File: config.mk
export PLATFORM = asap7
export DESIGN_NAME = qpsk_symbol_serializer_flat
export DESIGN_NICKNAME = d
export VERILOG_FILES = /design/src/rtl/qpsk_symbol_serializer_pkg.sv /design/src/rtl/qpsk_symbol_serializer_if.sv /design/src/rtl/qpsk_symbol_serializer.sv /design/src/flat_wrapper.sv
export SDC_FILE = /design/constraint.sdc
export NUM_CORES = 1
export LEC_CHECK = 0
export ABC_AREA = 1
export BUFFER_PORTS_ARGS = -buffer_cell BUFx2_ASAP7_75t_R
export CORE_UTILIZATION = 28
export CORNER = WC
export DETAILED_ROUTE_END_ITERATION = 10
export HOLD_SLACK_MARGIN = 8.0
export SYNTH_ARGS = -nofsm -noshare
export SYNTH_HDL_FRONTEND = slang
export SYNTH_SLANG_ARGS = --single-unit
File: constraint.sdc
# times in ps, capacitances in fF
create_clock -name clk -period 750 [get_ports clk]
set_input_delay 112.5 -clock clk [delete_from_list [all_inputs] [get_ports clk]]
set_output_delay 112.5 -clock clk [all_outputs]
set_load 2 [all_outputs]
File: src/rtl/qpsk_symbol_serializer_pkg.sv
// Shared definitions for the QPSK symbol serializer: widths, frame size,
// nominal constellation amplitude and the controller state encoding.
package qpsk_pkg;

   localparam int SYM_W_DEF = 16;
   localparam int NUM_SYM   = 4;

   // 1/sqrt(2) in Q2.14, the per-axis amplitude of a unit-energy QPSK point
   localparam logic signed [15:0] QPSK_AMP = 16'sd11585;

   typedef enum logic [0:0] {
      IDLE = 1'b0,
      SEND = 1'b1
   } state_e;

   function automatic logic [7:0] sps_last(input int sps);
      return 8'(sps - 1);
   endfunction

endpackage

File: src/rtl/qpsk_symbol_serializer_if.sv
// Frame-in / sample-out handshake bundle of the QPSK symbol serializer.
interface qpsk_symbol_serializer_if
   import qpsk_pkg::*;
#(
   parameter int SYM_W = SYM_W_DEF
);

   logic             in_valid;
   logic             in_ready;
   logic [SYM_W-1:0] symb_real_1;
   logic [SYM_W-1:0] symb_real_2;
   logic [SYM_W-1:0] symb_real_3;
   logic [SYM_W-1:0] symb_real_4;
   logic [SYM_W-1:0] symb_imag_1;
   logic [SYM_W-1:0] symb_imag_2;
   logic [SYM_W-1:0] symb_imag_3;
   logic [SYM_W-1:0] symb_imag_4;
   logic             out_valid;
   logic             out_ready;
   logic [SYM_W-1:0] out_real;
   logic [SYM_W-1:0] out_imag;
   logic             out_first;
   logic             out_last;
   logic [7:0]       frame_cnt;

   modport master (
      output in_valid, symb_real_1, symb_real_2, symb_real_3, symb_real_4,
             symb_imag_1, symb_imag_2, symb_imag_3, symb_imag_4, out_ready,
      input  in_ready, out_valid, out_real, out_imag, out_first, out_last, frame_cnt
   );

   modport slave (
      input  in_valid, symb_real_1, symb_real_2, symb_real_3, symb_real_4,
             symb_imag_1, symb_imag_2, symb_imag_3, symb_imag_4, out_ready,
      output in_ready, out_valid, out_real, out_imag, out_first, out_last, frame_cnt
   );

endinterface

File: src/rtl/qpsk_symbol_serializer.sv
// Serializes a four-symbol QPSK frame into SPS repeated I/Q samples per symbol
// with a valid/ready output stream and zero-bubble back-to-back frame loading.
module qpsk_symbol_serializer
   import qpsk_pkg::*;
#(
   parameter int SYM_W = SYM_W_DEF,
   parameter int SPS   = 4
) (
   input  logic                     clk,
   input  logic                     rst_n,
   qpsk_symbol_serializer_if.slave  bus
);

   localparam logic [7:0] SAMP_LAST = sps_last(SPS);
   localparam logic [1:0] SYM_LAST  = 2'(NUM_SYM - 1);

   state_e           state_q,     state_d;
   logic [SYM_W-1:0] re_q [NUM_SYM];
   logic [SYM_W-1:0] re_d [NUM_SYM];
   logic [SYM_W-1:0] im_q [NUM_SYM];
   logic [SYM_W-1:0] im_d [NUM_SYM];
   logic [1:0]       sym_idx_q,   sym_idx_d;
   logic [7:0]       samp_cnt_q,  samp_cnt_d;
   logic [7:0]       frame_cnt_q, frame_cnt_d;
   logic             out_valid_q, out_valid_d;
   logic [SYM_W-1:0] out_real_q,  out_real_d;
   logic [SYM_W-1:0] out_imag_q,  out_imag_d;
   logic             out_first_q, out_first_d;
   logic             out_last_q,  out_last_d;

   logic beat_s;
   logic in_ready_s;
   logic accept_s;
   logic samp_wrap_s;

   // out_last_q is only ever set in SEND, so this is the single out_ready->in_ready path
   assign beat_s      = out_valid_q & bus.out_ready;
   assign in_ready_s  = (state_q == IDLE) | (out_last_q & bus.out_ready);
   assign accept_s    = bus.in_valid & in_ready_s;
   assign samp_wrap_s = (samp_cnt_q == SAMP_LAST);

   assign bus.in_ready  = in_ready_s;
   assign bus.out_valid = out_valid_q;
   assign bus.out_real  = out_real_q;
   assign bus.out_imag  = out_imag_q;
   assign bus.out_first = out_first_q;
   assign bus.out_last  = out_last_q;
   assign bus.frame_cnt = frame_cnt_q;

   // Next-state, counter, frame-register and registered-output computation
   always_comb begin
      state_d    = state_q;
      re_d       = re_q;
      im_d       = im_q;
      sym_idx_d  = sym_idx_q;
      samp_cnt_d = samp_cnt_q;

      if (beat_s && out_last_q) begin
         frame_cnt_d = frame_cnt_q + 8'd1;
      end else begin
         frame_cnt_d = frame_cnt_q;
      end

      // A SEND-state accept always coincides with the final beat, so loading wins
      if (accept_s) begin
         re_d[0]    = bus.symb_real_1;
         re_d[1]    = bus.symb_real_2;
         re_d[2]    = bus.symb_real_3;
         re_d[3]    = bus.symb_real_4;
         im_d[0]    = bus.symb_imag_1;
         im_d[1]    = bus.symb_imag_2;
         im_d[2]    = bus.symb_imag_3;
         im_d[3]    = bus.symb_imag_4;
         sym_idx_d  = 2'd0;
         samp_cnt_d = 8'd0;
         state_d    = SEND;
      end else if (beat_s) begin
         if (samp_wrap_s) begin
            samp_cnt_d = 8'd0;
            if (sym_idx_q == SYM_LAST) begin
               sym_idx_d = 2'd0;
               state_d   = IDLE;
            end else begin
               sym_idx_d = sym_idx_q + 2'd1;
            end
         end else begin
            samp_cnt_d = samp_cnt_q + 8'd1;
         end
      end else begin
         state_d = state_q;
      end

      if (state_d == SEND) begin
         out_valid_d = 1'b1;
         out_real_d  = re_d[sym_idx_d];
         out_imag_d  = im_d[sym_idx_d];
         out_first_d = (sym_idx_d == 2'd0) && (samp_cnt_d == 8'd0);
         out_last_d  = (sym_idx_d == SYM_LAST) && (samp_cnt_d == SAMP_LAST);
      end else begin
         out_valid_d = 1'b0;
         out_real_d  = '0;
         out_imag_d  = '0;
         out_first_d = 1'b0;
         out_last_d  = 1'b0;
      end
   end

   // State and datapath registers with asynchronous clear
   always_ff @(posedge clk or negedge rst_n) begin
      if (!rst_n) begin
         state_q     <= IDLE;
         for (int i = 0; i < NUM_SYM; i++) begin
            re_q[i] <= '0;
            im_q[i] <= '0;
         end
         sym_idx_q   <= 2'd0;
         samp_cnt_q  <= 8'd0;
         frame_cnt_q <= 8'd0;
         out_valid_q <= 1'b0;
         out_real_q  <= '0;
         out_imag_q  <= '0;
         out_first_q <= 1'b0;
         out_last_q  <= 1'b0;
      end else begin
         state_q     <= state_d;
         re_q        <= re_d;
         im_q        <= im_d;
         sym_idx_q   <= sym_idx_d;
         samp_cnt_q  <= samp_cnt_d;
         frame_cnt_q <= frame_cnt_d;
         out_valid_q <= out_valid_d;
         out_real_q  <= out_real_d;
         out_imag_q  <= out_imag_d;
         out_first_q <= out_first_d;
         out_last_q  <= out_last_d;
      end
   end

endmodule

File: src/flat_wrapper.sv
// flat-port wrapper written by rule: the top's interface ports become plain ports
module qpsk_symbol_serializer_flat import qpsk_pkg::*;
#(
   parameter int SYM_W = SYM_W_DEF,
   parameter int SPS   = 4
)
  (clk, rst_n, bus_in_valid, bus_symb_real_1, bus_symb_real_2, bus_symb_real_3, bus_symb_real_4, bus_symb_imag_1, bus_symb_imag_2, bus_symb_imag_3, bus_symb_imag_4, bus_out_ready, bus_in_ready, bus_out_valid, bus_out_real, bus_out_imag, bus_out_first, bus_out_last, bus_frame_cnt);
  qpsk_symbol_serializer_if #(.SYM_W(SYM_W)) bus_i ();
  input  logic clk;
  input  logic rst_n;
  input wire logic [$bits(bus_i.in_valid)-1:0] bus_in_valid;
  input wire logic [$bits(bus_i.symb_real_1)-1:0] bus_symb_real_1;
  input wire logic [$bits(bus_i.symb_real_2)-1:0] bus_symb_real_2;
  input wire logic [$bits(bus_i.symb_real_3)-1:0] bus_symb_real_3;
  input wire logic [$bits(bus_i.symb_real_4)-1:0] bus_symb_real_4;
  input wire logic [$bits(bus_i.symb_imag_1)-1:0] bus_symb_imag_1;
  input wire logic [$bits(bus_i.symb_imag_2)-1:0] bus_symb_imag_2;
  input wire logic [$bits(bus_i.symb_imag_3)-1:0] bus_symb_imag_3;
  input wire logic [$bits(bus_i.symb_imag_4)-1:0] bus_symb_imag_4;
  input wire logic [$bits(bus_i.out_ready)-1:0] bus_out_ready;
  output wire logic [$bits(bus_i.in_ready)-1:0] bus_in_ready;
  output wire logic [$bits(bus_i.out_valid)-1:0] bus_out_valid;
  output wire logic [$bits(bus_i.out_real)-1:0] bus_out_real;
  output wire logic [$bits(bus_i.out_imag)-1:0] bus_out_imag;
  output wire logic [$bits(bus_i.out_first)-1:0] bus_out_first;
  output wire logic [$bits(bus_i.out_last)-1:0] bus_out_last;
  output wire logic [$bits(bus_i.frame_cnt)-1:0] bus_frame_cnt;
  assign bus_i.in_valid = bus_in_valid;
  assign bus_i.symb_real_1 = bus_symb_real_1;
  assign bus_i.symb_real_2 = bus_symb_real_2;
  assign bus_i.symb_real_3 = bus_symb_real_3;
  assign bus_i.symb_real_4 = bus_symb_real_4;
  assign bus_i.symb_imag_1 = bus_symb_imag_1;
  assign bus_i.symb_imag_2 = bus_symb_imag_2;
  assign bus_i.symb_imag_3 = bus_symb_imag_3;
  assign bus_i.symb_imag_4 = bus_symb_imag_4;
  assign bus_i.out_ready = bus_out_ready;
  assign bus_in_ready = bus_i.in_ready;
  assign bus_out_valid = bus_i.out_valid;
  assign bus_out_real = bus_i.out_real;
  assign bus_out_imag = bus_i.out_imag;
  assign bus_out_first = bus_i.out_first;
  assign bus_out_last = bus_i.out_last;
  assign bus_frame_cnt = bus_i.frame_cnt;
  qpsk_symbol_serializer #(.SYM_W(SYM_W), .SPS(SPS)) u_core (.clk(clk), .rst_n(rst_n), .bus(bus_i));
endmodule
==> results of run 1 <==
## cells in the mapped netlist
library cell / count / area, sq um
INVx1: 243 / 10.6
DFFASRHQNx1: 181 / 68.6
OAI21x1: 141 / 16.4
AOI21x1: 104 / 12.1
NAND2x1: 77 / 6.74
NOR3x1: 69 / 11.1
AO21x1: 68 / 5.95
OA21x2: 66 / 6.74
BUFx2: 36 / 2.62
BUFx3: 18 / 1.57
NOR2x1: 15 / 1.31
BUFx6f: 13 / 1.90
XOR2x2: 11 / 1.76
NAND3x1: 8 / 1.28
AND2x2: 6 / 0.525
BUFx12f: 4 / 1.05
BUFx4f: 4 / 0.467
NAND2x2: 4 / 0.583
NOR2x2: 4 / 0.583
AND3x1: 3 / 0.262
INVx2: 3 / 0.175
BUFx5: 2 / 0.233
OR4x1: 2 / 0.204
BUFx8: 1 / 0.175
INVx4: 1 / 0.0875
NOR3x2: 1 / 0.292
TIEHIx1: 1 / 0.0437
XNOR2x2: 1 / 0.160
## logic make-up (layout without fill, tap and decap cells)
kind of cell / after synthesis / after routing
simple gates: 189 / 189
other cells: 1 / 181
compound gates: 379 / 379
buf+inv: 325 / 481
xor+xnor: 12 / 12
flops: 181 / 181
## power groups by stage
stage	Sequential, mW	Combinational (mW)	Clock [mW]
global placement	0.366	0.517	0
detailed placement	0.366	0.520	0
finish	0.361	0.518	0.244
floorplan	0.359	0.457	0
global route	0.366	0.550	0.257
CTS	0.362	0.522	0.249
## per-layer routing
| metal | up-vias | part of all wire, % | global-route usage [%] |
|---|---|---|---|
| M1 | 3874 | - | - |
| M4 | 132 | 7.5 | 2.51 |
| M3 | 497 | 49 | 14.1 |
| M7 | - | 0 | 0 |
| M2 | 6038 | 40 | 16.2 |
| M5 | 0 | 3.6 | 2.15 |
| M6 | 0 | 0 | 0 |
## area by class of cell
class / count / area [sq um]
clock buffer: 24 / 6.39
inverter: 247 / 10.9
tap: 172 / 5.02
sequential: 181 / 68.6
tie: 181 / 7.92
clock inverter: 8 / 0.962
multi-input combinational: 580 / 66.0
fill: 2597 / 361
timing repair buffer: 202 / 15.6
## metrics by stage
| stage | hold WS (ps) | power, mW | instances |
|---|---|---|---|
| after floorplan | 84.3 | 0.816 | 1267 |
| after global placement | 98.5 | 0.882 | 1562 |
| after detailed placement | 99.1 | 0.886 | 1562 |
| after CTS | 16.4 | 1.13 | 1595 |
| after global routing | 15.7 | 1.17 | 1595 |
| final | 24.7 | 1.12 | 1595 |
## how the worst max path moves through the flow
| stage | start | end | depth (start not counted) |
|---|---|---|---|
| floorplan | u_core.bus.out_valid$_DFF_PN0_ | u_core.bus.frame_cnt[6]$_DFFE_PN0P_ | 10 |
| global placement | bus_out_ready | u_core.bus.out_real[11]$_DFF_PN0_ | 9 |
| detailed placement | bus_in_valid | u_core.bus.out_imag[15]$_DFF_PN0_ | 8 |
| CTS | u_core.bus.out_last$_DFF_PN0_ | bus_in_ready | 3 |
| global route | u_core.samp_cnt_q[1]$_DFF_PN0_ | u_core.bus.out_real[0]$_DFF_PN0_ | 9 |
| finish | u_core.bus.out_last$_DFF_PN0_ | bus_in_ready | 3 |
## worst max-delay path: cells and delay by family, from the launching register on
kind	cells	cell delay [ps]
AO/OA/AOI/OAI	1	50
buffers and inverters	2	175
flip-flops	1	122
## flip-flops by register name (all words and copies together) (netlist names)
name                  flops
u_core.im_q              64
u_core.bus.out_last       1
u_core.samp_cnt_q         8
u_core.bus.out_first      1
u_core.bus.out_valid      1
u_core.bus.out_imag      16
u_core.sym_idx_q          2
u_core.bus.frame_cnt      8
u_core.bus.out_real      16
u_core.re_q              64
## timing repair
| action | 4_1_cts | 5_1_grt |
|---|---|---|
| endpoints found under the setup margin | 0 | 0 |
| setup buffers | 0 | 0 |
| hold buffers | 1 | 0 |
| hold endpoints to repair | 28 | 0 |
==> results.cfg, run 1 <==
[run_status]
outcome = completed

[route]
drc = 0
wl_m4_microns = 278
firstDrtPassIters = 4
vias_per_cell = 6.61
wl_microns = 3690
wl_m2_microns = 1480
vias = 10500
ant_nets = 0
drt_iter0_drc = 206
wl_m3_microns = 1800
avgRoutedWirePerCell_microns = 2.31

[floorplanning]
num_rows = 86
core-area_sq_um = 543
ios = 176
start_util_pct = 28.3
die_h_microns = 25.4
die_area_sq_um = 646
die_w_microns = 25.4

[yosys]
yosys.area_share.adder_pct = 0
synth-xor-area-share_pct = 1.25
synth_compound_area_share_pct = 26.9
yosysSeqAreaShare_pct = 44.7
synth_comb_area_leader = compound AO/OA/AOI/OAI gates
netlist_instances = 1087
ys_warn_count = 1
ys_ff_latch = 181
syn_area_sq_um = 154
yosys.area_share.simple_pct = 14.9
synth_cell_types = 28
syn_area_per_cell_sq_um = 0.141

[clock_network]
ctsResizeCount = 0
clock-sinks = 181
cts_root_buffer = BUFx8
cts.htree.levels = 4
cts_tree = built
clockBufferDepth = 2
insertion_delay_ps = 122
numCtsBuffers = 17
path_clk_slew_ps = 20

[pwr]
p_leak_nw = 1650
internal_power_uw = 686
switchingPower_uw = 436
seqPwrFrac_pct = 32.2
p_comb_share_pct = 46.1
sw_frac_of_total_pct = 38.8
ir_worst_vdd_v = 0.00241
clockPowerShare_pct = 21.7
power_density_nw_per_um2 = 6190

[sta]
worst_clock_skew_ps = 11.8
rsz0062_at_grt = no
layout_min_cycle_time_ps = 586
timing.final.ws_setup_ps = 164
setup_viol = 0
final_max_slew_viol_count = 0
finalCritPeriodShare_pct = 78.2
max_slew_margin_pct = 15.5
finalSetupTns_ps = 0
hold_viol_final = 0
tightest_slew_ps = 271
fmax_mhz = 1710

[layout]
final_core_util_pct = 33.4
syn_to_final_growth_pct = 18.1
diodes = 0
drive_above_1_share_pct = 23.3
nets = 1542
layout_commonest_cell = INVx1
final_area_sq_um = 181
final_cell_mix = INVx1 (243), BUFx2 (184), DFFASRHQNx1 (181), TIEHIx1 (181), OAI21x1 (141)

[worst_setup_path]
cpPeakStageDelay_ps = 122
critPathKind = flop to output pin
r2r-start = u_core.samp_cnt_q[5]$_DFF_PN0_
worstPathRequired_ps = 638
critPathArrivalTime_ps = 474
reg2regPathDepth = 10
reg2reg_to = u_core.bus.out_real[5]$_DFF_PN0_
crit_path_start_kind = flop
endpoint_kind = output pin
crit_chain = OAI21x1 > BUFx5 > BUFx2
critPathMaxFanout = 65
cp_slowest_cell = DFFASRHQNx1
reg2reg_slack_ps = 169

[worst_hold_path]
min_path_type = input port to flop
hold_depth = 3
hp-start = bus_symb_imag_4[8]
min_delay_worst_endpoint = u_core.im_q[8]$_DFF_PN0_

[place]
hpwl_microns = 2500
dpl_cell_area_sq_um = 174
globalplace.congestion = 0.542
place_ws_ps = 143
io_buffers = 175

[global_route]
grt_pass1_wl_microns = 5650
grt.total_usage_pct = 7.15
grt_max_degree = 75
grt_pass1_vias = 9883
grt.overflow.total = 0

[flow_run]
drv_cap = 0
(Power assumes the default switching activity.)
==> run 2, diff against run 1 <==
==> constraint.sdc (replaced) <==
# times in ps, capacitances in fF
create_clock -name clk -period 550 [get_ports clk]
set_input_delay 82.5 -clock clk [delete_from_list [all_inputs] [get_ports clk]]
set_output_delay 82.5 -clock clk [all_outputs]
set_load 2 [all_outputs]
==> run 2 against run 1 <==
Effect of this change: register-to-register slack worse by 150 ps; wire length is 0.81% higher; sequential cell count stayed put; sequential share of layout area is 1.3 points lower; die area stayed put; worst setup slack worse by 150 ps; largest power group unchanged; critical path type is now flop to flop; cell count is 5.4% higher; largest cell class unchanged; final area is 3.6% higher; total power is 37% higher; core utilization is 1.2 points higher; combinational power is 38% higher; sequential power is 35% higher.
==> results.cfg, run 2 (synthesis results as in run 1) <==
[clock_network]
cts_root_buffer = BUFx8
cts_tree = built
clockBufferDepth = 2
insertion_delay_ps = 121
clock-sinks = 181
cts.htree.levels = 4
path_clk_slew_ps = 20
numCtsBuffers = 17

[pwr]
p_leak_nw = 1760
power_density_nw_per_um2 = 8160
ir_worst_vdd_v = 0.00301

[global_route]
grt.total_usage_pct = 7.23
grt.overflow.total = 0
grt_pass1_wl_microns = 5730
grt_pass1_vias = 10400
grt_max_degree = 67

[worst_setup_path]
critPathBufInv = 2
cpLargestDelayFamily = simple AND/OR/NAND/NOR gates
crit_path_start_kind = flop
cpPeakStageDelay_ps = 105
critPathKind = flop to flop
worstPathRequired_ps = 655
r2r-start = u_core.bus.out_valid$_DFF_PN0_
critPathMaxFanout = 42
cp_slowest_cell = DFFASRHQNx1
reg2regPathDepth = 8
reg2reg_to = u_core.bus.out_imag[9]$_DFF_PN0_
endpoint_kind = flop
startpoint = u_core.bus.out_valid$_DFF_PN0_
path_depth = 8
endpoint = u_core.bus.out_imag[9]$_DFF_PN0_
critPathArrivalTime_ps = 639
reg2reg_slack_ps = 16
crit_chain = INVx4 > NAND2x2 > NOR3x2 > NAND2x2 > BUFx6f > AOI21x1 > OAI21x1 > AOI21x1

[worst_hold_path]
min_path_type = input port to flop

[floorplanning]
num_rows = 86
start_util_pct = 28.3
core-area_sq_um = 543
die_area_sq_um = 646
die_h_microns = 25.4
ios = 176
die_w_microns = 25.4

[layout]
reg_top3 = u_core.im_q (64), u_core.re_q (64)
syn_to_final_growth_pct = 22.4
layout_commonest_cell = BUFx2
diodes = 0
nets = 1628
drive_above_1_share_pct = 27.6
final_core_util_pct = 34.6
final_area_sq_um = 188
final_cell_mix = BUFx2 (262), INVx1 (243), DFFASRHQNx1 (181), TIEHIx1 (181), OAI21x1 (141)

[sta]
final_max_slew_viol_count = 0
max_slew_margin_pct = 27.6
finalCritPeriodShare_pct = 97.0
fmax_mhz = 1870
finalSetupTns_ps = 0
timing.final.ws_setup_ps = 16.3
rsz0062_at_grt = no
layout_min_cycle_time_ps = 534
setup_viol = 0
tightest_slew_ps = 232
hold_viol_final = 0
worst_clock_skew_ps = 10.8

[route]
wl_m4_microns = 269
wl_microns = 3720
vias = 10700
firstDrtPassIters = 4
wl_m2_microns = 1510
ant_nets = 0
avgRoutedWirePerCell_microns = 2.21
drt_iter0_drc = 139
drc = 0
wl_m3_microns = 1820
vias_per_cell = 6.37

[place]
dpl_cell_area_sq_um = 176
io_buffers = 175
globalplace.congestion = 0.526
hpwl_microns = 2610
place_ws_ps = 43.1

[flow_run]
drv_cap = 0

[run_status]
outcome = completed
run 2: how the worst min path moves through the flow:
stage                         startpoint                                  end  depth (start not counted)
2_1_floorplan                      rst_n  u_core.bus.frame_cnt[0]$_DFFE_PN0P_                          0
3_3_place_gp   u_core.im_q[14]$_DFF_PN0_            u_core.im_q[14]$_DFF_PN0_                          3
3_5_place_dp   u_core.im_q[45]$_DFF_PN0_            u_core.im_q[45]$_DFF_PN0_                          3
4_1_cts               bus_symb_real_1[8]            u_core.re_q[56]$_DFF_PN0_                          4
5_1_grt               bus_symb_imag_1[1]            u_core.im_q[49]$_DFF_PN0_                          4
6_report              bus_symb_imag_3[1]            u_core.im_q[17]$_DFF_PN0_                          4
run 2: final cells by class:
type / instances / area, sq um
Tap cell: 172 / 5.02
Timing Repair Buffer: 288 / 22.4
Multi-Input combinational cell: 580 / 66.0
Tie cell: 181 / 7.92
Sequential cell: 181 / 68.6
Inverter: 247 / 10.9
Clock inverter: 8 / 0.758
Clock buffer: 24 / 6.42
Fill cell: 2648 / 355
run 2: per-layer routing:
layer	share of wire (%)	vias to the layer above	global-route usage (%)
M1	-	4046	-
M2	41	6025	16.7
M3	49	500	14.3
M4	7.2	134	2.51
M5	3.4	0	1.92
M6	0	0	0
M7	0	-	0
run 2: per-stage QoR:
step	hold slack (ps)	std cells	total power [mW]
final	15.7	1681	1.53
after global routing	9.80	1681	1.60
after CTS	8.99	1681	1.55
after detailed placement	98.9	1581	1.21
after global placement	98.5	1581	1.20
after floorplan	54.3	1267	1.11
run 2: report_power, final:
part | total (mW) | switching, mW | internal [mW]
combinational | 0.715 | 0.418 | 0.296
clock | 0.330 | 0.131 | 0.200
sequential | 0.489 | 0.0423 | 0.446
run 2: timing repair:
item | 4_1_cts | 5_1_grt
hold buffers | 68 | 0
setup endpoints to repair | 1 | 1
gates resized for setup | 1 | 1
setup buffers | 0 | 0
endpoints found under the hold margin | 128 | 0
pin swaps | 0 | 0
run 2: worst register-to-register path, stage delays in order, from the launching register on:
cell	delay, ps
DFFASRHQNx1	105
INVx4	32
NAND2x2	62
NOR3x2	71
NAND2x2	33
BUFx6f	55
AOI21x1	112
OAI21x1	31
AOI21x1	20
